The PDK used here is ASAP7 with modified .lib files: the timing, capacitance and power values were changed, while the .lef, .gds and wire RC files are unchanged. All results below are for the modified .lib, and differ from what the original PDK gives.

--- config.mk ---
export PLATFORM = asap7
export DESIGN_NAME = wb_daq_dma_writer
export DESIGN_NICKNAME = d
export VERILOG_FILES = /design/src/rtl/wb_daq_dma_writer.sv
export SDC_FILE = /design/constraint.sdc
export NUM_CORES = 1
export LEC_CHECK = 0
export BUFFER_PORTS_ARGS = -buffer_cell BUFx4_ASAP7_75t_R
export CAP_MARGIN = 20
export CELL_PAD_IN_SITES_DETAIL_PLACEMENT = 1
export CELL_PAD_IN_SITES_GLOBAL_PLACEMENT = 1
export CORE_MARGIN = 2.5
export CORE_UTILIZATION = 38
export CORNER = WC
export CTS_CLUSTER_DIAMETER = 20
export DETAILED_ROUTE_END_ITERATION = 10
export PLACE_DENSITY = 0.82
export SLEW_MARGIN = 40
export SYNTH_ARGS = -nofsm -noshare
export SYNTH_HDL_FRONTEND = slang
export SYNTH_SLANG_ARGS = --single-unit
export WC_NLDM_LIB_FILES = /design/modified/asap7sc7p5t_AO_RVT_SS_nldm_211120.lib /design/modified/asap7sc7p5t_INVBUF_RVT_SS_nldm_220122.lib /design/modified/asap7sc7p5t_OA_RVT_SS_nldm_211120.lib /design/modified/asap7sc7p5t_SIMPLE_RVT_SS_nldm_211120.lib /design/modified/asap7sc7p5t_SEQ_RVT_SS_nldm_220123.lib
--- constraint.sdc ---
# times in ps, capacitances in fF
create_clock -name wb_clk -period 1600 [get_ports wb_clk]
set_input_delay 320 -clock wb_clk [delete_from_list [all_inputs] [get_ports wb_clk]]
set_output_delay 320 -clock wb_clk [all_outputs]
set_load 5 [all_outputs]
--- src/rtl/wb_daq_dma_writer.sv ---
`default_nettype none
// ============================================================================
// Module      : wb_daq_dma_writer
// Description : Single-channel DMA write engine. It pulls 32-bit ADC samples
//               from a valid/ready stream and writes them to consecutive word
//               addresses through a Wishbone classic master port. It reports
//               completion with a done pulse and a sticky error flag.
//               Optional build macro WB_DAQ_DMA_CIRCULAR_EN: wrap to base at
//               length and keep running until stop, error or reset.
// Revision    : 1.0 - initial release
// ============================================================================
module wb_daq_dma_writer #(
  parameter int AW        = 32,
  parameter int DW        = 32,
  parameter int MAX_RETRY = 15
) (
  input  logic          wb_clk,
  input  logic          wb_rst,
  input  logic          start,
  input  logic          stop,
  input  logic [AW-1:0] base_adr,
  input  logic [15:0]   length,
  input  logic [DW-1:0] sample_dat,
  input  logic          sample_valid,
  output logic          sample_ready,
  output logic [AW-1:0] wb_master_adr_o,
  output logic [DW-1:0] wb_master_dat_o,
  output logic [3:0]    wb_master_sel_o,
  output logic          wb_master_we_o,
  output logic          wb_master_cyc_o,
  output logic          wb_master_stb_o,
  output logic [2:0]    wb_master_cti_o,
  output logic [1:0]    wb_master_bte_o,
  input  logic [DW-1:0] wb_master_dat_i,
  input  logic          wb_master_ack_i,
  input  logic          wb_master_err_i,
  input  logic          wb_master_rty_i,
  output logic          busy,
  output logic          done,
  output logic          error,
  output logic [15:0]   words_written
);

  // Retry counter must be able to hold MAX_RETRY + 1 (the aborting attempt).
  localparam int              RW          = $clog2(MAX_RETRY + 2);
  localparam logic [RW-1:0]   c_max_retry = RW'(MAX_RETRY);

  typedef enum logic [2:0] {
    S_IDLE    = 3'd0,
    S_FETCH   = 3'd1,
    S_BUS     = 3'd2,
    S_BACKOFF = 3'd3,
    S_FINISH  = 3'd4
  } state_t;

  state_t          r_state;
  state_t          w_state_nxt;

  logic [AW-1:0]   r_base;
  logic [15:0]     r_len;
  logic [15:0]     r_cnt;
  logic [DW-1:0]   r_dat;
  logic [RW-1:0]   r_retry;
  logic            r_error;
  logic            r_wrap_done;

  logic [15:0]     w_cnt_inc;
  logic            w_last;
  logic [RW-1:0]   w_retry_inc;
  logic            w_retry_over;
  logic            w_ack_end;
  logic            w_unused;

  assign w_cnt_inc    = r_cnt + 16'd1;
  assign w_last       = (w_cnt_inc == r_len);
  assign w_retry_inc  = r_retry + RW'(1);
  assign w_retry_over = (w_retry_inc > c_max_retry);

  // In circular mode reaching length only wraps; only stop ends the run.
`ifdef WB_DAQ_DMA_CIRCULAR_EN
  assign w_ack_end = stop;
`else
  assign w_ack_end = w_last | stop;
`endif

  // Read data is never used and the word address ignores the byte lanes.
  assign w_unused = ^{wb_master_dat_i, base_adr[1:0]};

  assign wb_master_adr_o = r_base + AW'({r_cnt, 2'b00});
  assign wb_master_dat_o = r_dat;
  assign wb_master_cti_o = 3'b000;
  assign wb_master_bte_o = 2'b00;
  assign error           = r_error;
  assign words_written   = r_cnt;

  // State register; reset drops the bus cycle immediately.
  always_ff @(posedge wb_clk or posedge wb_rst) begin
    if (wb_rst) r_state <= S_IDLE;
    else        r_state <= w_state_nxt;
  end

  // Next-state and bus/handshake outputs.
  always_comb begin
    w_state_nxt     = r_state;
    sample_ready    = 1'b0;
    wb_master_cyc_o = 1'b0;
    wb_master_stb_o = 1'b0;
    wb_master_we_o  = 1'b0;
    wb_master_sel_o = 4'h0;
    busy            = 1'b1;
    done            = r_wrap_done;
    case (r_state)
      S_IDLE: begin
        busy = 1'b0;
        if (start) w_state_nxt = (length == 16'd0) ? S_FINISH : S_FETCH;
      end
      S_FETCH: begin
        sample_ready = 1'b1;
        if (sample_valid) w_state_nxt = S_BUS;
        else if (stop)    w_state_nxt = S_FINISH;
      end
      S_BUS: begin
        wb_master_cyc_o = 1'b1;
        wb_master_stb_o = 1'b1;
        wb_master_we_o  = 1'b1;
        wb_master_sel_o = 4'hF;
        if (wb_master_err_i)      w_state_nxt = S_FINISH;
        else if (wb_master_ack_i) w_state_nxt = w_ack_end ? S_FINISH : S_FETCH;
        else if (wb_master_rty_i) w_state_nxt = w_retry_over ? S_FINISH : S_BACKOFF;
      end
      S_BACKOFF: w_state_nxt = S_BUS;
      S_FINISH: begin
        done        = 1'b1;
        w_state_nxt = S_IDLE;
      end
      default: w_state_nxt = S_IDLE;
    endcase
  end

  // Transfer context, beat counter, retry counter and error flag.
  always_ff @(posedge wb_clk or posedge wb_rst) begin
    if (wb_rst) begin
      r_base      <= '0;
      r_len       <= '0;
      r_cnt       <= '0;
      r_dat       <= '0;
      r_retry     <= '0;
      r_error     <= 1'b0;
      r_wrap_done <= 1'b0;
    end else begin
      r_wrap_done <= 1'b0;
      case (r_state)
        S_IDLE: begin
          if (start) begin
            r_base  <= {base_adr[AW-1:2], 2'b00};
            r_len   <= length;
            r_cnt   <= '0;
            r_retry <= '0;
            r_error <= 1'b0;
          end
        end
        S_FETCH: begin
          if (sample_valid) r_dat <= sample_dat;
        end
        S_BUS: begin
          if (wb_master_err_i) begin
            r_error <= 1'b1;
          end else if (wb_master_ack_i) begin
            r_retry <= '0;
`ifdef WB_DAQ_DMA_CIRCULAR_EN
            if (w_last) begin
              r_cnt       <= '0;
              r_wrap_done <= 1'b1;
            end else begin
              r_cnt <= w_cnt_inc;
            end
`else
            r_cnt <= w_cnt_inc;
`endif
          end else if (wb_master_rty_i) begin
            r_retry <= w_retry_inc;
            if (w_retry_over) r_error <= 1'b1;
          end
        end
        default: ;
      endcase
    end
  end

endmodule
`default_nettype wire

--- asap7_excerpts/config.mk ---
# From asap7/config.mk (excerpt)
# A value set with ?= is a default, which the design's own settings replace.
export DONT_USE_CELLS          = *x1p*_ASAP7* *xp*_ASAP7*
export DONT_USE_CELLS          += SDF* ICG*
export IO_PLACER_H             ?= M4
export IO_PLACER_V             ?= M5
export PLACE_DENSITY ?= 0.60
export MIN_ROUTING_LAYER       ?= M2
export MIN_CLK_ROUTING_LAYER   ?= M4
export MAX_ROUTING_LAYER       ?= M7
--- asap7_excerpts/tech.lef ---
# From asap7/lef/asap7_tech_1x_201209.lef (excerpt)
LAYER M1
  TYPE ROUTING ;
  DIRECTION VERTICAL ;
  PITCH 0.036 ;
  WIDTH 0.018 ;
END M1
LAYER M2
  TYPE ROUTING ;
  DIRECTION HORIZONTAL ;
  WIDTH 0.018 ;
  PITCH 0.045 0.036 ;
END M2
LAYER M3
  TYPE ROUTING ;
  DIRECTION VERTICAL ;
  PITCH 0.036 ;
  WIDTH 0.018 ;
END M3
LAYER M4
  TYPE ROUTING ;
  DIRECTION HORIZONTAL ;
  PITCH 0.048 ;
  WIDTH 0.024 ;
END M4
LAYER M5
  TYPE ROUTING ;
  DIRECTION VERTICAL ;
  PITCH 0.048 ;
  WIDTH 0.024 ;
END M5
LAYER M6
  TYPE ROUTING ;
  DIRECTION HORIZONTAL ;
  PITCH 0.064 ;
  WIDTH 0.032 ;
END M6
LAYER M7
  TYPE ROUTING ;
  DIRECTION VERTICAL ;
  PITCH 0.064 ;
  WIDTH 0.032 ;
  TYPE ROUTING ;
  DIRECTION VERTICAL ;
END M7
# From asap7/lef/asap7sc7p5t_28_R_1x_220121a.lef (excerpt)
SITE asap7sc7p5t
  CLASS CORE ;
  SIZE 0.054 BY 0.270 ;
END asap7sc7p5t
--- asap7_excerpts/setRC.tcl ---
# From asap7/setRC.tcl (excerpt)
# kohm/um and fF/um, for estimates until the routed wires are extracted.
set_layer_rc -layer M2 -resistance 4.62311E-02 -capacitance 1.84542E-01
set_layer_rc -layer M3 -resistance 3.63251E-02 -capacitance 1.53955E-01
set_layer_rc -layer M4 -resistance 2.03083E-02 -capacitance 1.89434E-01
set_layer_rc -layer M5 -resistance 1.93005E-02 -capacitance 1.71593E-01
set_layer_rc -layer M6 -resistance 1.18619E-02 -capacitance 1.76146E-01
set_layer_rc -layer M7 -resistance 1.25311E-02 -capacitance 1.47030E-01
set_wire_rc -signal -resistance 3.23151E-02 -capacitance 1.73323E-01
set_wire_rc -clock -resistance 5.13971E-02 -capacitance 1.44549E-01
--- asap7_excerpts/modified/cells.lib ---
/* modified .lib (not the original values) */
/* An excerpt, not the whole library; the values are the modified ones that the flow read. It holds,
   for a selection of cell families, the type with the most instances after synthesis of the first
   run. It also covers part of the worst setup path after synthesis of the first run. Delay tables
   are given for some arcs of that path, cut to the rows and columns near its slews and loads. Where
   several tables fit an arc's edges, the slowest sets its delay; tables that set no delay on this
   path are left out. Further tables are examples, with their first few index points only. All files
   have the units and conditions of the first. Other cells, attributes and tables are omitted. */
/* /design/modified/asap7sc7p5t_AO_RVT_SS_nldm_211120.lib (modified) */
library (asap7sc7p5t_AO_RVT_SS_nldm_211120) {
  delay_model : table_lookup;
  capacitive_load_unit (1,ff);
  leakage_power_unit : "1pW";
  time_unit : "1ps";
  voltage_unit : "1V";
  nom_voltage : 0.63;
  lu_table_template (delay_template_7x7_x1) {
    variable_1 : input_net_transition;
    variable_2 : total_output_net_capacitance;
  }
  cell (AO21x1_ASAP7_75t_R) {
    area : 0.08748;
    leakage_power () {
      value : 1244.54;
    }
    pin (Y) {
      direction : output;
      function : "(A1 * A2) + (B)";
      max_capacitance : 46.08;
      timing () {
        related_pin : "A1";
        timing_sense : positive_unate;
        timing_type : combinational;
        cell_rise (delay_template_7x7_x1) {
          index_1 ("5, 10, 20");
          index_2 ("0.72, 1.44, 2.88");
          values ( \
            "46.8531, 56.8231, 75.1917", \
            "49.2507, 59.2266, 77.5926", \
            "53.888, 63.7988, 82.1709" \
          );
        }
      }
    }
    pin (A1) {
      direction : input;
      capacitance : 0.550521;
    }
    pin (A2) {
      direction : input;
      capacitance : 0.56523;
    }
    pin (B) {
      direction : input;
      capacitance : 0.566181;
    }
  }
}
/* /design/modified/asap7sc7p5t_INVBUF_RVT_SS_nldm_220122.lib (modified) */
library (asap7sc7p5t_INVBUF_RVT_SS_nldm_211120) {
  lu_table_template (delay_template_7x7_x1) {
    variable_1 : input_net_transition;
    variable_2 : total_output_net_capacitance;
  }
  cell (BUFx2_ASAP7_75t_R) {
    area : 0.0729;
    leakage_power () {
      value : 1640.73;
    }
    pin (Y) {
      direction : output;
      function : "A";
      max_capacitance : 92.16;
    }
    pin (A) {
      direction : input;
      capacitance : 0.491305;
    }
  }
  cell (BUFx6f_ASAP7_75t_R) {
    area : 0.1458;
    pin (Y) {
      direction : output;
      function : "A";
      max_capacitance : 184.32;
      timing () {
        related_pin : "A";
        timing_sense : positive_unate;
        timing_type : combinational;
        cell_fall (delay_template_7x7_x1) {
          index_1 ("40, 80");
          index_2 ("2.88, 5.76");
          values ( \
            "71.3776, 78.1924", \
            "91.6414, 98.9686" \
          );
        }
      }
    }
    pin (A) {
      direction : input;
      capacitance : 1.08566;
    }
  }
  cell (INVx1_ASAP7_75t_R) {
    area : 0.04374;
    leakage_power () {
      value : 417.223;
    }
    pin (Y) {
      direction : output;
      function : "!A";
      max_capacitance : 46.08;
      timing () {
        related_pin : "A";
        timing_sense : negative_unate;
        timing_type : combinational;
        cell_rise (delay_template_7x7_x1) {
          index_1 ("10, 20, 40");
          index_2 ("5.76, 11.52");
          values ( \
            "85.9962, 157.732", \
            "93.0216, 164.747", \
            "107.926, 179.434" \
          );
        }
      }
    }
    pin (A) {
      direction : input;
      capacitance : 0.654006;
    }
  }
}
/* /design/modified/asap7sc7p5t_OA_RVT_SS_nldm_211120.lib (modified) */
library (asap7sc7p5t_OA_RVT_SS_nldm_211120) {
  lu_table_template (delay_template_7x7_x1) {
    variable_1 : input_net_transition;
    variable_2 : total_output_net_capacitance;
  }
  power_lut_template (power_template_7x7_x1) {
    variable_1 : input_transition_time;
    variable_2 : total_output_net_capacitance;
  }
  cell (OA21x2_ASAP7_75t_R) {
    area : 0.10206;
    leakage_power () {
      value : 1297.75;
    }
    pin (Y) {
      direction : output;
      function : "(A1 * B) + (A2 * B)";
      max_capacitance : 92.16;
      timing () {
        related_pin : "A1";
        timing_sense : positive_unate;
        timing_type : combinational;
        cell_fall (delay_template_7x7_x1) {
          index_1 ("20, 40, 80");
          index_2 ("1.44, 2.88, 5.76");
          values ( \
            "70.2024, 79.5434, 94.8189", \
            "78.5558, 87.8353, 103.124", \
            "92.1184, 101.924, 117.536" \
          );
        }
      }
      internal_power () {
        related_pin : "B";
        when : "(!A1 * A2)";
        rise_power (power_template_7x7_x1) {
          index_1 ("5, 10");
          index_2 ("1.44, 2.88");
          values ( \
            "0.130771, 0.136516", \
            "0.128942, 0.134484" \
          );
        }
      }
    }
    pin (A1) {
      direction : input;
      capacitance : 0.471965;
    }
    pin (A2) {
      direction : input;
      capacitance : 0.49949;
    }
    pin (B) {
      direction : input;
      capacitance : 0.489079;
    }
  }
}
/* /design/modified/asap7sc7p5t_SIMPLE_RVT_SS_nldm_211120.lib (modified) */
library (asap7sc7p5t_SIMPLE_RVT_SS_nldm_211120) {
  lu_table_template (delay_template_7x7_x1) {
    variable_1 : input_net_transition;
    variable_2 : total_output_net_capacitance;
  }
  power_lut_template (power_template_7x7_x1) {
    variable_1 : input_transition_time;
    variable_2 : total_output_net_capacitance;
  }
  cell (AND3x1_ASAP7_75t_R) {
    area : 0.08748;
    leakage_power () {
      value : 1387.18;
    }
    pin (Y) {
      direction : output;
      function : "(A * B * C)";
      max_capacitance : 46.08;
      timing () {
        related_pin : "A";
        timing_sense : positive_unate;
        timing_type : combinational;
        cell_rise (delay_template_7x7_x1) {
          index_1 ("5, 10, 20");
          index_2 ("0.72, 1.44");
          values ( \
            "54.0462, 63.878", \
            "56.0863, 65.8601", \
            "60.7626, 70.5652" \
          );
        }
      }
    }
    pin (A) {
      direction : input;
      capacitance : 0.669375;
    }
    pin (B) {
      direction : input;
      capacitance : 0.623582;
    }
    pin (C) {
      direction : input;
      capacitance : 0.622618;
    }
  }
  cell (FAx1_ASAP7_75t_R) {
    area : 0.20412;
    pin (CON) {
      direction : output;
      function : "(!A * !B) + (!A * !CI) + (!B * !CI)";
      max_capacitance : 46.08;
      timing () {
        related_pin : "A";
        timing_sense : negative_unate;
        timing_type : combinational;
        when : "(!B * CI)";
        cell_fall (delay_template_7x7_x1) {
          index_1 ("160, 320");
          index_2 ("1.44, 2.88");
          values ( \
            "82.9375, 105.926", \
            "109.273, 139.978" \
          );
        }
      }
    }
    pin (SN) {
      direction : output;
      function : "(A * B * !CI) + (A * !B * CI) + (!A * B * CI) + (!A * !B * !CI)";
      max_capacitance : 46.08;
    }
    pin (A) {
      direction : input;
      capacitance : 1.49646;
    }
    pin (B) {
      direction : input;
      capacitance : 1.6374;
    }
    pin (CI) {
      direction : input;
      capacitance : 1.24253;
    }
  }
  cell (MAJx2_ASAP7_75t_R) {
    area : 0.13122;
    leakage_power () {
      value : 1506.76;
    }
    pin (Y) {
      direction : output;
      function : "(A * B) + (A * C) + (B * C)";
      max_capacitance : 92.16;
    }
    pin (A) {
      direction : input;
      capacitance : 0.494733;
    }
    pin (B) {
      direction : input;
      capacitance : 0.931145;
    }
    pin (C) {
      direction : input;
      capacitance : 0.785533;
    }
  }
  cell (NAND2x1_ASAP7_75t_R) {
    area : 0.08748;
    leakage_power () {
      value : 836.318;
    }
    pin (Y) {
      direction : output;
      function : "(!A) + (!B)";
      max_capacitance : 46.08;
      timing () {
        related_pin : "A";
        timing_sense : negative_unate;
        timing_type : combinational;
        cell_rise (delay_template_7x7_x1) {
          index_1 ("5, 10");
          index_2 ("0.72, 1.44");
          values ( \
            "25.0597, 33.0058", \
            "27.8123, 35.8266" \
          );
        }
      }
    }
    pin (A) {
      direction : input;
      capacitance : 0.869405;
    }
    pin (B) {
      direction : input;
      capacitance : 0.868977;
    }
  }
  cell (NOR2x1_ASAP7_75t_R) {
    area : 0.08748;
    leakage_power () {
      value : 703.316;
    }
    pin (Y) {
      direction : output;
      function : "(!A * !B)";
      max_capacitance : 46.08;
      timing () {
        related_pin : "A";
        timing_sense : negative_unate;
        timing_type : combinational;
        cell_rise (delay_template_7x7_x1) {
          index_1 ("5, 10, 20");
          index_2 ("0.72, 1.44, 2.88");
          values ( \
            "22.7299, 30.3095, 45.3034", \
            "25.3902, 33.0261, 48.0816", \
            "29.9956, 37.6885, 52.8356" \
          );
        }
      }
    }
    pin (A) {
      direction : input;
      capacitance : 1.16585;
    }
    pin (B) {
      direction : input;
      capacitance : 1.18501;
    }
  }
  cell (OR2x2_ASAP7_75t_R) {
    area : 0.08748;
    leakage_power () {
      value : 1162.41;
    }
    pin (Y) {
      direction : output;
      function : "(A) + (B)";
      max_capacitance : 92.16;
    }
    pin (A) {
      direction : input;
      capacitance : 0.55818;
    }
    pin (B) {
      direction : input;
      capacitance : 0.574449;
    }
  }
  cell (OR4x1_ASAP7_75t_R) {
    area : 0.10206;
    pin (Y) {
      direction : output;
      function : "(A) + (B) + (C) + (D)";
      max_capacitance : 46.08;
      timing () {
        related_pin : "D";
        timing_sense : positive_unate;
        timing_type : combinational;
        cell_fall (delay_template_7x7_x1) {
          index_1 ("80, 160");
          index_2 ("0.72, 1.44, 2.88");
          values ( \
            "120.338, 131.612, 149.431", \
            "132.394, 144.24, 162.855" \
          );
        }
      }
    }
    pin (A) {
      direction : input;
      capacitance : 0.653706;
    }
    pin (B) {
      direction : input;
      capacitance : 0.601658;
    }
    pin (C) {
      direction : input;
      capacitance : 0.596907;
    }
    pin (D) {
      direction : input;
      capacitance : 0.619436;
    }
  }
  cell (TIEHIx1_ASAP7_75t_R) {
    area : 0.04374;
    leakage_power () {
      value : 0.710968;
    }
    pin (H) {
      direction : output;
      function : "1";
    }
  }
  cell (XNOR2x2_ASAP7_75t_R) {
    area : 0.16038;
    leakage_power () {
      value : 2492.77;
    }
    pin (Y) {
      direction : output;
      function : "(A * B) + (!A * !B)";
      max_capacitance : 92.16;
      internal_power () {
        related_pin : "B";
        when : "!A";
        rise_power (power_template_7x7_x1) {
          index_1 ("5, 10, 20");
          index_2 ("1.44, 2.88, 5.76");
          values ( \
            "0.425087, 0.431152, 0.437023", \
            "0.421197, 0.427134, 0.433028", \
            "0.41736, 0.423332, 0.429255" \
          );
        }
      }
    }
    pin (A) {
      direction : input;
      capacitance : 1.14578;
    }
    pin (B) {
      direction : input;
      capacitance : 1.09066;
    }
  }
  cell (XOR2x2_ASAP7_75t_R) {
    area : 0.16038;
    pin (Y) {
      direction : output;
      function : "(A * !B) + (!A * B)";
      max_capacitance : 92.16;
      timing () {
        related_pin : "B";
        timing_sense : negative_unate;
        timing_type : combinational;
        when : "A";
        cell_rise (delay_template_7x7_x1) {
          index_1 ("40, 80");
          index_2 ("2.88, 5.76, 11.52");
          values ( \
            "93.5779, 108.228, 135.291", \
            "107.621, 122.297, 149.313" \
          );
        }
      }
    }
    pin (A) {
      direction : input;
      capacitance : 1.07601;
    }
    pin (B) {
      direction : input;
      capacitance : 1.14447;
    }
  }
}
/* /design/modified/asap7sc7p5t_SEQ_RVT_SS_nldm_220123.lib (modified) */
library (asap7sc7p5t_SEQ_RVT_SS_nldm_220123) {
  lu_table_template (delay_template_7x7) {
    variable_1 : input_net_transition;
    variable_2 : total_output_net_capacitance;
  }
  power_lut_template (passive_power_template_7x1) {
    variable_1 : input_transition_time;
  }
  cell (DFFASRHQNx1_ASAP7_75t_R) {
    area : 0.37908;
    leakage_power () {
      value : 2963.25;
    }
    pin (QN) {
      direction : output;
      function : "IQN";
      max_capacitance : 46.08;
      timing () {
        related_pin : "CLK";
        timing_sense : non_unate;
        timing_type : rising_edge;
        cell_fall (delay_template_7x7) {
          index_1 ("5, 10");
          index_2 ("0.72, 1.44");
          values ( \
            "126.946, 141.723", \
            "129.84, 144.652" \
          );
        }
      }
    }
    pin (CLK) {
      direction : input;
      capacitance : 0.460021;
      internal_power () {
        when : "(!D * !RESETN * !SETN * !QN)";
        rise_power (passive_power_template_7x1) {
          index_1 ("5, 10, 20");
          values ( \
            "0.197409, 0.195947, 0.193632" \
          );
        }
      }
    }
    pin (D) {
      direction : input;
      capacitance : 0.55948;
    }
    pin (RESETN) {
      direction : input;
      capacitance : 0.746267;
    }
    pin (SETN) {
      direction : input;
      capacitance : 1.08799;
    }
    ff (IQN,IQNN) {
      clear : "!SETN";
      clocked_on : "CLK";
      next_state : "!D";
      preset : "!RESETN";
    }
  }
}
Results with the modified .lib:
== Word-level counts from Yosys, hierarchy flattened ==
Index checks and enable logic that the tools add are counted.

* Add/sub/neg operators: 3
* $lt $le $gt $ge: 1
* Eq/ne operators: 14
* Muxes and demuxes: 30
* Bitwise operators: 1
* Reductions and logical operators: 9

{| class="wikitable"
|+ Operator list
! operator !! count
|-
| 16-bit two-way mux || 3
|-
| 32-bit by 18-bit adder with 32-bit output || 1
|-
| 16-bit case mux with 2 select lines || 1
|-
| 3-bit two-way mux || 9
|-
| 5-bit two-way mux || 4
|-
| 16-bit by 1-bit adder with 16-bit output, second input constant || 1
|-
| 16-bit equality test || 1
|-
| 16-bit logical NOT || 1
|-
| 3-bit inequality test, second input constant || 5
|-
| 3-bit case mux with 4 select lines || 1
|-
| 5-bit case mux with 2 select lines || 1
|-
| 1-bit two-way mux || 9
|-
| 4-bit AND reduction || 2
|-
| 3-bit by 2-bit equality test with 1-bit output, second input constant || 2
|-
| 2-bit inequality test, second input constant || 3
|-
| 5-bit by 1-bit adder with 5-bit output, second input constant || 1
|-
| 5-bit by 4-bit greater-than comparator with 1-bit output, second input constant || 1
|-
| 5-bit AND reduction || 1
|-
| 4-bit two-way mux || 1
|-
| 4-bit inequality test, second input constant || 1
|-
| 2-bit AND reduction || 2
|-
| 3-bit by 1-bit equality test with 1-bit output, second input constant || 1
|-
| 3-bit equality test, second input constant || 1
|-
| 3-bit logical NOT || 1
|-
| other kinds (4) || 4
|}

* Register bits after elaboration: 103
* Bits of input ports: 120
* Output and inout port bits: 96
* Word-level logic and storage cells: 65

== Longest topological paths before layout ==
Gate-level depths: netlist of the first run.

* Word-level depth: 7
* Depth in mapped cells: 13
* Gate-level depth less buffers: 11

== Least setup slack after synthesis of the first run ==
No wires, ideal clock.

* Path kind: register to output
* From: reg r_cnt[1], in the netlist words_written[1]
* To: out wb_master_adr_o[29]
* Arrival: 1411.1 ps
* Data required time: 1280.0 ps
* Path slack: -131.1 ps
* Cell stages (with the launch flop): 14
* Path buffers: 2
* Path through: DFFASRHQNx1 > BUFx6f > INVx1 > FAx1 > MAJx2 > MAJx2 > OA21x2 > OA21x2 > OA31x2 > OA21x2 > BUFx2 > OR3x1 > OR4x1 > XOR2x2

* Word-level cells in the longest chain between the ends: 1

{| class="wikitable"
|+ RTL lines
! element !! line !! source
|-
| from (decl) || 61 || <nowiki>logic [15:0] r_cnt;</nowiki>
|-
| from (signal assigned) || 178 || <nowiki>r_cnt <= w_cnt_inc;</nowiki>
|-
| 32-bit by 18-bit adder with 32-bit output || 89 || <nowiki>assign wb_master_adr_o = r_base + AW'({r_cnt, 2'b00});</nowiki>
|-
| to (decl) || 26 || <nowiki>output logic [AW-1:0] wb_master_adr_o,</nowiki>
|}

No other way between the ends.

== Worst setup path after layout of the first run ==
Ends and elaborated chain as after synthesis.

== Use of the excerpt's cells after synthesis of the first run ==
{| class="wikitable"
|+ Instances and area
! cell type !! count !! area (um2)
|-
| DFFASRHQNx1 || 103 || 39.045
|-
| OA21x2 || 97 || 9.900
|-
| INVx1 || 70 || 3.062
|-
| BUFx2 || 56 || 4.082
|-
| NAND2x1 || 55 || 4.811
|-
| AO21x1 || 51 || 4.461
|-
| XNOR2x2 || 37 || 5.934
|-
| XOR2x2 || 32 || 5.132
|-
| OR2x2 || 25 || 2.187
|-
| MAJx2 || 16 || 2.100
|-
| OR4x1 || 13 || 1.327
|-
| NOR2x1 || 13 || 1.137
|-
| AND3x1 || 12 || 1.050
|-
| BUFx6f || 4 || 0.583
|-
| FAx1 || 1 || 0.204
|-
| TIEHIx1 || 1 || 0.044
|-
| other types (24) || 84 || 9.608
|-
| total || 670 || 94.668
|}

== Cell delays on the worst setup path before layout of the first run ==
No wires, ideal clock.

* Path kind: register to output
* Clock arrival at the launching flip-flop: 0.0 ps

{| class="wikitable"
|+ Arcs
! cell type !! timing arc !! edges !! input transition (ps) !! output load (fF) !! cell delay (ps) !! arrival at the output (ps)
|-
| DFFASRHQNx1 || CLK -> QN || rise -> fall || 0.0 || 1.08 || 131.5 || 131.5
|-
| BUFx6f || A -> Y || fall -> fall || 63.2 || 4.94 || 88.2 || 219.7
|-
| INVx1 || A -> Y || fall -> rise || 35.4 || 9.74 || 153.9 || 373.6
|-
| FAx1 || A -> CON || rise -> fall || 276.2 || 1.77 || 108.5 || 482.1
|-
| MAJx2 || C -> Y || fall -> fall || 130.4 || 0.78 || 88.8 || 570.9
|-
| MAJx2 || C -> Y || fall -> fall || 25.4 || 1.62 || 65.3 || 636.3
|-
| OA21x2 || A1 -> Y || fall -> fall || 31.4 || 1.62 || 76.1 || 712.4
|-
| OA21x2 || A1 -> Y || fall -> fall || 33.2 || 2.37 || 81.8 || 794.1
|-
| OA31x2 || A1 -> Y || fall -> fall || 39.8 || 2.40 || 83.7 || 877.8
|-
| OA21x2 || A1 -> Y || fall -> fall || 44.6 || 0.49 || 74.0 || 951.8
|-
| BUFx2 || A -> Y || fall -> fall || 24.0 || 4.53 || 87.1 || 1038.8
|-
| OR3x1 || B -> Y || fall -> fall || 59.4 || 4.37 || 134.5 || 1173.4
|-
| OR4x1 || D -> Y || fall -> fall || 97.4 || 1.13 || 129.5 || 1302.9
|-
| XOR2x2 || B -> Y || fall -> rise || 50.8 || 5.00 || 108.2 || 1411.1
|}

* Arrival: 1411.1 ps
* Data required time: 1280.0 ps
* Path slack: -131.1 ps

Results with the modified .lib:
==> metrics.yaml, run 1 <==
yosys.cell_types.count: 40
p_leak_nw: 1060
die_area_sq_um: 432
fin_util_pct: 51.7
fin_crit_sh_pct: 111
post_drt_wl_per_cell_microns: 2.28
port_buffers: 174
path_clk_slew_ps: 116
diodes: 0
layout_min_cycle_time_ps: 1775
slew_violations: 0
fp.dieW_microns: 20.8
grt_max_degree: 53
synthFlopType: "DFFASRHQNx1"
status: "complete, but fails checks"
tightest_slew_ps: 172
cp-startpoint: "words_written[1]$_DFFE_PP0P_"
tritoncts: "done"
grt_pass1_wl_mm: 3.69
synth_top_area_share_pct: 41.2
drc: 0
hold_class: "input pin to async pin"
dr.pass1.iters: 4
drt_iter0_markers: 149
synthArstFlopShare_pct: 100
synth_seq_area_share_pct: 41.2
pwr-share-seq_pct: 26.0
ff2ff_path_depth: 10
synth_most_common_cell: "DFFASRHQNx1"
power.internal_w: 0.000258
fp-row-count: 57
pre_cts_slack_ps: -8.76
cts-root-buf: "BUFx4"
grt_pass1_vias: 6663
p_comb_share_pct: 65.2
fillCellCount: 1625
powerDensity_nw_per_um2: 3460
drv_cap: 0
area_growth_pct: 32.2
critPathMaxFanout: 5
yosysTopAreaCell: "DFFASRHQNx1"
io_pins: 216
ir_worst_vdd_uv: 1340
hold_ws_ps: 107
globalRouteTotalUtil_pct: 6.71
synth_common_cells: "DFFASRHQNx1 (103), OA21x2 (97), INVx1 (70)"
endpoint_kind: "primary output"
power_switching_w: 0.000174
wirelength_mm: 2.45
rr_endpoint: "r_state[2]$_DFFE_PP0P_"
ant_nets: 0
cp.required_ps: 1280
setup_violations: 18
slew_headroom_pct: 46.2
via_count: 6886
hold_viol: 0
fmax_mhz: 563
yosys_warnings: 1
worstPathArrival_ps: 1455
htreeDepth: 3
setup_ws_ps: -175
syn-instance-count: 670
synth_area_leaders: "DFFASRHQNx1 (41%), OA21x2 (10%), XNOR2x2 (6.3%), XOR2x2 (5.4%), NAND2x1 (5.1%)"
clock_path_buffers: 2
crit_type: "register to primary output"
synth_seq_cells: 103
rr_startpoint: "words_written[1]$_DFFE_PP0P_"
place_hpwl_mm: 1.97
clock-sinks: 103
vias_per_cell: 6.42
cts_buffers: 9
worst_setup_path_start_kind: "register"
initial_core_util_pct: 39.1
gp_congestion: 0.522
grt_overflow: 0
p_sw_share_pct: 40.2
skew_ps: 19.9
r2r_slack_ps: 248
layout.nets: 1075
violations: "setup timing"
drive_gt1_share_pct: 50.2
clk_latency_ps: 224
die_y_microns: 20.8
synth_area_sq_um: 94.7
rsz0062_at_grt: "true"
core_sq_um: 242
synth.avg_cell_area_sq_um: 0.141
pwr-share-clk_pct: 8.9
sequential cells by signal, summed over array words and instances, names as in the netlist:
| signal | count |
|---|---|
| error | 1 |
| r_base | 30 |
| r_len | 16 |
| r_retry | 5 |
| r_state | 3 |
| wb_master_dat_o | 32 |
| words_written | 16 |
power groups by stage:
stage / combinational, W / clock (W) / sequential (W)
after global placement: 0.000267 / 0 / 0.000114
after global routing: 0.000294 / 0.0000413 / 0.000115
after floorplan: 0.000210 / 0 / 0.000108
final: 0.000282 / 0.0000384 / 0.000112
after detailed placement: 0.000271 / 0 / 0.000114
after CTS: 0.000279 / 0.0000394 / 0.000113
cells in the final DEF, fill, tap and decap left out, types with 3 or more instances in the layout:
cell type    netlist  routed
XOR2x2            32      32
OR4x1             13      13
NOR2x1            13      12
TIEHIx1            1     103
BUFx2             56       9
AND2x2            10      10
OA211x2            7       7
AO22x1             5       5
OAI21x1           12      12
BUFx6f             4      26
BUFx4              0     169
AO32x1             6       6
AND3x1            12      12
MAJx2             16      16
TIELOx1            1       7
OAI22x1            3       3
DFFASRHQNx1      103     103
BUFx3              3      24
INVx1             70      66
OA21x2            97      97
OR3x1             15      14
OR2x2             25      25
OR5x1              4       4
AO21x1            51      51
NAND2x1           55      55
XNOR2x2           37      37
routing by layer:
layer,up-vias,track usage (%),routed length [microns]
M2,3811,12.8,848
M3,320,12.5,1090
M7,-,0,0
M4,99,5.00,356
M6,0,0,0
M1,2654,-,-
M5,2,2.89,153
layout make-up:
| type | count | area, sq um | area share (%) |
|---|---|---|---|
| inverters | 70 | 3.19 | 2.55 |
| repair buffers | 228 | 24.8 | 19.8 |
| well taps | 114 | 3.32 | 2.66 |
| clock inverters | 7 | 1.37 | 1.10 |
| tie cells | 110 | 4.81 | 3.85 |
| flip-flops and latches | 103 | 39.0 | 31.2 |
| multi-input cells | 432 | 47.6 | 38.1 |
| clock buffers | 9 | 0.919 | 0.734 |
worst max-delay path by stage:
stage	endpoint	slack (ps)	depth (start not counted)
after floorplan	wb_master_adr_o[29]	6	13
after global placement	wb_master_adr_o[29]	6	12
after detailed placement	wb_master_adr_o[29]	-9	12
after CTS	wb_master_adr_o[29]	-192	12
after global routing	wb_master_adr_o[29]	-226	12
final	wb_master_adr_o[29]	-175	12
worst max-delay path, stage by stage, from the launching register on:
cell         delay, ps
DFFASRHQNx1        213
INVx4               52
FAx1                66
MAJx2               79
MAJx2               67
OA21x2              77
OA21x2              82
OA31x2              82
OA21x2              95
OR3x2              133
OR4x1              127
XOR2x2              90
BUFx6f              67
through the flow:
stage | area (sq um) | power, W | TNS, ps | instances
2_1_floorplan | 99.5 | 0.000318 | 0 | 778
3_3_place_gp | 118 | 0.000381 | 0 | 1023
3_5_place_dp | 118 | 0.000385 | -8.76 | 1031
4_1_cts | 122 | 0.000431 | -2165 | 1056
5_1_grt | 125 | 0.000450 | -2870 | 1073
6_report | 125 | 0.000433 | -1897 | 1073
kinds of logic (layout without fill, tap and decap cells):
family | after synthesis | after routing | share of synthesized area [%]
AO/OA/AOI/OAI | 190 | 190 | 20.9
adder cells (fa/ha/maj) | 17 | 17 | 2.43
XOR/XNOR | 70 | 70 | 11.9
AND/OR/NAND/NOR | 155 | 155 | 15.0
other | 2 | 110 | 0.0924
buffers and inverters | 133 | 314 | 8.44
flip-flops | 103 | 103 | 41.2
timing repair:
action,in CTS,in global routing
setup endpoints to repair,18,18
pin swaps,20,7
hold buffers,0,0
gates resized for setup,30,7
setup buffers,9,5
Note: power is estimated with default switching activity, not from simulation.
==> run 2: changes to the inputs <==
- TNS_END_PERCENT: default -> 10
Results with the modified .lib:
==> run 2 against run 1 <==
Net effect: the run still ends with setup timing unresolved; power decreased by 0.64%; clock-buffer cell count is the same; setup slack got worse by 9.4 ps; largest power group unchanged; flip-flop and latch count did not move; combinational power about the same; clock power hardly changed; via count shrank 0.87%; clock skew up 0.17 ps; cell count is 0.56% lower; global-route usage barely moved; critical path depth stayed put; critical path type unchanged; wire length fell by 0.65%.
==> metrics.yaml, run 2 (synthesized netlist as in run 1, its figures left out) <==
status: "complete, but fails checks"
violations: "setup timing"
layout_min_cycle_time_ps: 1784  # +9.38 ps
p_comb_share_pct: 64.9  # -0.3 points
htreeDepth: 3  # unchanged
dr.pass1.iters: 4  # unchanged
r2r_slack_ps: 250  # +2 ps
setup_ws_ps: -184  # -9.38 ps
port_buffers: 174  # unchanged
ant_nets: 0  # unchanged
stdcell_area_sq_um: 124  # -0.64%
crit_path_top_delay_cell: "DFFASRHQNx1"
area_growth_pct: 31.3
clock_path_buffers: 2  # unchanged
wirelength_mm: 2.43  # -0.65%
largest_reg_flops: 32  # unchanged
endpoint_kind: "primary output"
cts-root-buf: "BUFx4"
fin_crit_sh_pct: 112  # +0.59 points
fp.dieW_microns: 20.8  # unchanged
die_y_microns: 20.8  # unchanged
clk_latency_ps: 224  # about the same
globalRouteTotalUtil_pct: 6.70  # -0.014 points
drive_gt1_share_pct: 49.7  # -0.42 points
rsz0062_at_grt: "true"
grt_pass1_vias: 6645  # -0.27%
regArea_sq_um: 39.0  # unchanged
fillCellCount: 1617  # -0.49%
path_cells: "INVx4 > FAx1 > MAJx2 > MAJx2 > OA21x2 > OA21x2 > OA31x2 > OA21x2 > OR3x2 > OR4x1 > XOR2x2 > BUFx6f"
tightest_slew_ps: 171  # -1.46 ps
wl_m2_microns: 838  # -1.2%
path_clk_slew_ps: 116  # about the same
drt_iter0_markers: 140  # -6.0%
m4WireLength_microns: 358  # +0.56%
fp-row-count: 57  # unchanged
cp.required_ps: 1280  # about the same
wl_m3_mm: 1.08  # -0.73%
fmax_mhz: 560  # -0.53%
clock-sinks: 103  # unchanged
stdcell_count: 1067  # -0.56%
p_sw_share_pct: 40.2  # +0.049 points
grt_pass1_wl_mm: 3.68  # -0.19%
via_count: 6826  # -0.87%
gp_congestion: 0.522  # unchanged
critPathMostFrequentCell: "OA21x2"
io_pins: 216  # unchanged
slew_headroom_pct: 46.6  # +0.45 points
place_hpwl_mm: 1.97  # unchanged
powerDensity_nw_per_um2: 3460  # about the same
placed_area_sq_um: 118  # unchanged
power_switching_w: 0.000173  # -0.52%
critPathMaxFanout: 5  # unchanged
crit_type: "register to primary output"
diodes: 0  # unchanged
rr_startpoint: "words_written[1]$_DFFE_PP0P_"
skew_ps: 20.1  # +0.174 ps
grt_max_degree: 53  # unchanged
power.internal_w: 0.000256  # -0.72%
die_area_sq_um: 432  # unchanged
initial_core_util_pct: 39.1  # unchanged
tritoncts: "done"
post_drt_wl_per_cell_microns: 2.28  # about the same
hold_class: "input pin to async pin"
drv_cap: 0  # unchanged
final_common_cell: "BUFx4"
worst_setup_path_start_kind: "register"
core_sq_um: 242  # unchanged
pwr-share-clk_pct: 8.9  # about the same
multi_input_area_sq_um: 47.6  # -0.12%
dp.cells: 1031  # unchanged
ir_worst_vdd_uv: 1350  # +0.82%
worstPathArrival_ps: 1464  # +9 ps
pwr-share-seq_pct: 26.1  # about the same
drc: 0  # unchanged
ff2ff_path_depth: 10  # unchanged
cts_buffers: 9  # unchanged
rr_endpoint: "r_state[2]$_DFFE_PP0P_"
grt_overflow: 0  # unchanged
layout.nets: 1069  # -0.56%
setup_violations: 16  # -2
layout.cells.most_common_list: "BUFx4 (170), DFFASRHQNx1 (103), TIEHIx1 (103)"
cpPeakStageDelay_ps: 212  # about the same
slew_violations: 0  # unchanged
p_leak_nw: 1040  # -1.8%
hold_viol: 0  # unchanged
vias_per_cell: 6.40  # -0.31%
[run 2: cell types whose count changed in the layout (fill, tap and decap cells not counted), sizes merged]
cell and delta:
BUF -6
[run 2: metrics by stage]
step           TNS (ps)  power (W)  hold slack (ps)  setup WS (ps)  util [%]
2_1_floorplan         0   0.000318              184           6.07         -
6_report          -1837   0.000430              107           -184      51.4
5_1_grt           -2837   0.000448             81.4           -240      51.4
3_3_place_gp          0   0.000381              192           6.28      48.7
4_1_cts           -2163   0.000429              138           -199      50.4
3_5_place_dp      -8.76   0.000385              194          -8.76      49.0
[run 2: power groups by stage]
stage,sequential (W),clock [W],combinational (W)
5_1_grt,0.000115,0.0000413,0.000292
6_report,0.000112,0.0000384,0.000279
3_3_place_gp,0.000114,0,0.000267
4_1_cts,0.000113,0.0000394,0.000277
2_1_floorplan,0.000108,0,0.000210
3_5_place_dp,0.000114,0,0.000271
[run 2: worst max path at each step]
stage / from / endpoint / slack (ps)
2_1_floorplan: words_written[1]$_DFFE_PP0P_ / wb_master_adr_o[29] / 6
3_3_place_gp: r_base[3]$_DFFE_PP0P_ / wb_master_adr_o[29] / 6
6_report: words_written[1]$_DFFE_PP0P_ / wb_master_adr_o[29] / -184
5_1_grt: words_written[1]$_DFFE_PP0P_ / wb_master_adr_o[29] / -240
3_5_place_dp: r_base[3]$_DFFE_PP0P_ / wb_master_adr_o[29] / -9
4_1_cts: words_written[1]$_DFFE_PP0P_ / wb_master_adr_o[29] / -199
[run 2: worst max-delay path, delay by kind of cell (launching register included)]
kind,cells,cell delay [ps]
AOI/OAI and AO/OA,4,344
xor gates and xnor gates,1,90
adders and majority gates,3,211
buffers and inverters,2,116
DFF,1,212
and+or+nand+nor,2,265
[run 2: layout make-up]
cell class,instances,area share (%)
clock buffers,9,0.739
clock inverters,7,1.10
inverters,70,2.57
multi-input cells,432,38.3
flip-flops and latches,103,31.4
well taps,114,2.67
tie cells,110,3.87
repair buffers,222,19.4
[run 2: routing by layer]
metal	share of wire (%)	up-vias	track usage, %
M1	-	2642	-
M5	6.3	2	2.91
M6	0	0	0
M2	34	3761	12.8
M7	0	-	0
M4	15	99	5.00
M3	44	322	12.4
[run 2: what timing repair did]
item	in CTS	in global routing
gates resized for setup	25	4
hold buffers	0	0
setup endpoints to repair	18	17
setup buffers	7	1
pin swaps	18	6
==> run 3: changes to the inputs <==
- CORE_UTILIZATION: 38 -> 42
- PLACE_DENSITY: 0.82 -> 0.86
- clock period: 1600 -> 1885 ps (I/O delays scaled with it)
Results with the modified .lib:
==> run 3 against run 2 <==
Net effect: the flow now finishes without violations; setup slack better by 230 ps; wire length is 0.37% lower; die area is 7.3% lower; clock-buffer cell count grew 1; critical path depth unchanged; power fell by 16%.
==> metrics.yaml, run 3 (synthesized netlist as in run 1, its figures left out) <==
die_area_sq_um: 401  # -7.3%
power.internal_w: 0.000215  # -16%
globalRouteTotalUtil_pct: 7.01  # +0.31 points
endpoint_kind: "primary output"
crit_path_top_delay_cell: "DFFASRHQNx1"
pwr-share-seq_pct: 26.3  # +0.2 points
status: "finished clean"
cts_buffers: 9  # unchanged
largest_reg_flops: 32  # unchanged
placed_area_sq_um: 120  # +1.1%
htreeDepth: 3  # unchanged
pre_cts_slack_ps: 149  # +157 ps
post_drt_wl_per_cell_microns: 2.25  # -1.3%
hold_class: "register to register"
drv_cap: 0  # unchanged
ff2ff_path_depth: 13  # +3
dp.cells: 1042  # +1.1%
drt_iter0_markers: 158  # +13%
gp_congestion: 0.539  # +3.1%
cts-root-buf: "BUFx4"
cts_hold_buf: 0  # unchanged
via_count: 7011  # +2.7%
tightest_slew_ps: 185  # +14.0 ps
fp-row-count: 54  # -5.3%
drc: 0  # unchanged
ant_nets: 0  # unchanged
setup_violations: 0  # -16
io_pins: 216  # unchanged
die_y_microns: 20.0  # -3.7%
clk_latency_ps: 222  # -2 ps
place_hpwl_mm: 1.94  # -1.4%
ir_worst_vdd_uv: 1100  # -19%
min_path_cells: 1
core_sq_um: 218  # -9.8%
cpPeakStageDelay_ps: 198  # -15 ps
layout_min_cycle_time_ps: 1840
diodes: 0  # unchanged
p_sw_share_pct: 40.1  # -0.099 points
worstSetupPathDepth: 12  # unchanged
skew_ps: 19.2  # -0.889 ps
worst_setup_path_start_kind: "register"
fmax_mhz: 543
cp_num_buf_inv: 2  # unchanged
path_clk_slew_ps: 101  # -14 ps
tritoncts: "done"
grt_pass1_vias: 6759  # +1.7%
fillCellCount: 1546  # -4.4%
clock_path_buffers: 2  # unchanged
crit_type: "register to primary output"
powerDensity_nw_per_um2: 2910  # -16%
crit_family: "compound AO/OA/AOI/OAI gates"
grt_pass1_wl_mm: 3.62  # -1.7%
layout.nets: 1085  # +1.5%
initial_core_util_pct: 43.4  # +4.3 points
dr.pass1.iters: 4  # unchanged
slew_violations: 0  # unchanged
cp.required_ps: 1508  # +228 ps
critPathMostFrequentCell: "OA21x2"
layout.cells.most_common_list: "BUFx4 (178), DFFASRHQNx1 (103), TIEHIx1 (103)"
wirelength_mm: 2.42  # -0.37%
stdcell_area_sq_um: 124  # about the same
fp.dieW_microns: 20.0  # -3.7%
power_switching_w: 0.000145  # -16%
critPathMaxFanout: 6  # +1
path_cells: "INVx2 > FAx1 > MAJx2 > MAJx2 > OA21x2 > OA21x2 > OA31x2 > OA21x2 > OR3x2 > OR4x1 > XOR2x2 > BUFx6f"
setup_ws_ps: 44.8  # +229 ps
fin_crit_sh_pct: 97.6
clock-sinks: 103  # unchanged
p_leak_nw: 1040  # -0.36%
final_common_cell: "BUFx4"
p_comb_share_pct: 65.2  # +0.3 points
worstPathArrival_ps: 1463  # about the same
fin_util_pct: 57.0  # +5.6 points
area_growth_pct: 31.2  # about the same
port_buffers: 174  # unchanged
rsz0062_at_grt: "true"
slew_headroom_pct: 42.3  # -4.4 points
tns_ps: 0  # +1837 ps
grt_overflow: 0  # unchanged
stdcell_count: 1077  # +0.94%
vias_per_cell: 6.51  # +1.8%
hold_viol: 0  # unchanged
pwr-share-clk_pct: 8.4  # -0.5 points
drive_gt1_share_pct: 50.6  # +0.83 points
grt_max_degree: 53  # unchanged
-- run 3: final timing paths --
check	startpoint	to	slack, ps
max	r_base[3]$_DFFE_PP0P_	wb_master_adr_o[29]	45
max in group asynchronous	wb_rst	r_len[15]$_DFFE_PP0P_	1262
min in group asynchronous	wb_rst	wb_master_dat_o[19]$_DFFE_PP0P_	209
max reg2reg	words_written[1]$_DFFE_PP0P_	r_state[2]$_DFFE_PP0P_	255
min reg2reg	words_written[5]$_DFFE_PP0P_	words_written[5]$_DFFE_PP0P_	173
min	words_written[5]$_DFFE_PP0P_	words_written[5]$_DFFE_PP0P_	173
-- run 3: layer usage --
layer | up-vias | share of wire, % | track usage (%) | wire length (microns)
M1 | 2673 | - | - | -
M2 | 3844 | 34 | 13.4 | 831
M3 | 380 | 44 | 12.7 | 1080
M4 | 108 | 15 | 5.29 | 357
M5 | 4 | 6.6 | 3.39 | 159
M6 | 2 | 0 | 0 | 0
M7 | - | 0 | 0 | 0
-- run 3: through the flow --
step,power [W],hold WS [ps]
2_1_floorplan,0.000270,184
3_3_place_gp,0.000322,192
3_5_place_dp,0.000329,167
4_1_cts,0.000361,164
5_1_grt,0.000376,177
6_report,0.000361,173
-- run 3: repair_timing --
action,4_1_cts,5_1_grt
resized for setup,3,10
setup buffers,6,4
pin swaps,3,9
endpoints found under the setup margin,9,7
-- run 3: layout make-up --
cell class	instances	area (sq um)	share of cell area, %
Multi-Input combinational cell	432	47.6	38.3
Sequential cell	103	39.0	31.4
Timing Repair Buffer	238	24.5	19.7
Tie cell	110	4.81	3.87
Inverter	70	3.16	2.55
Tap cell	108	3.15	2.53
Clock buffer	10	1.04	0.833
Clock inverter	6	0.991	0.798
-- run 3: power by group through the flow --
stage                     registers (W)  logic [W]  clock network (W)
after CTS                     0.0000954   0.000234          0.0000312
final                         0.0000952   0.000236          0.0000305
after floorplan               0.0000921   0.000178                  0
after detailed placement      0.0000968   0.000232                  0
after global placement        0.0000979   0.000224                  0
after global routing          0.0000973   0.000246          0.0000328
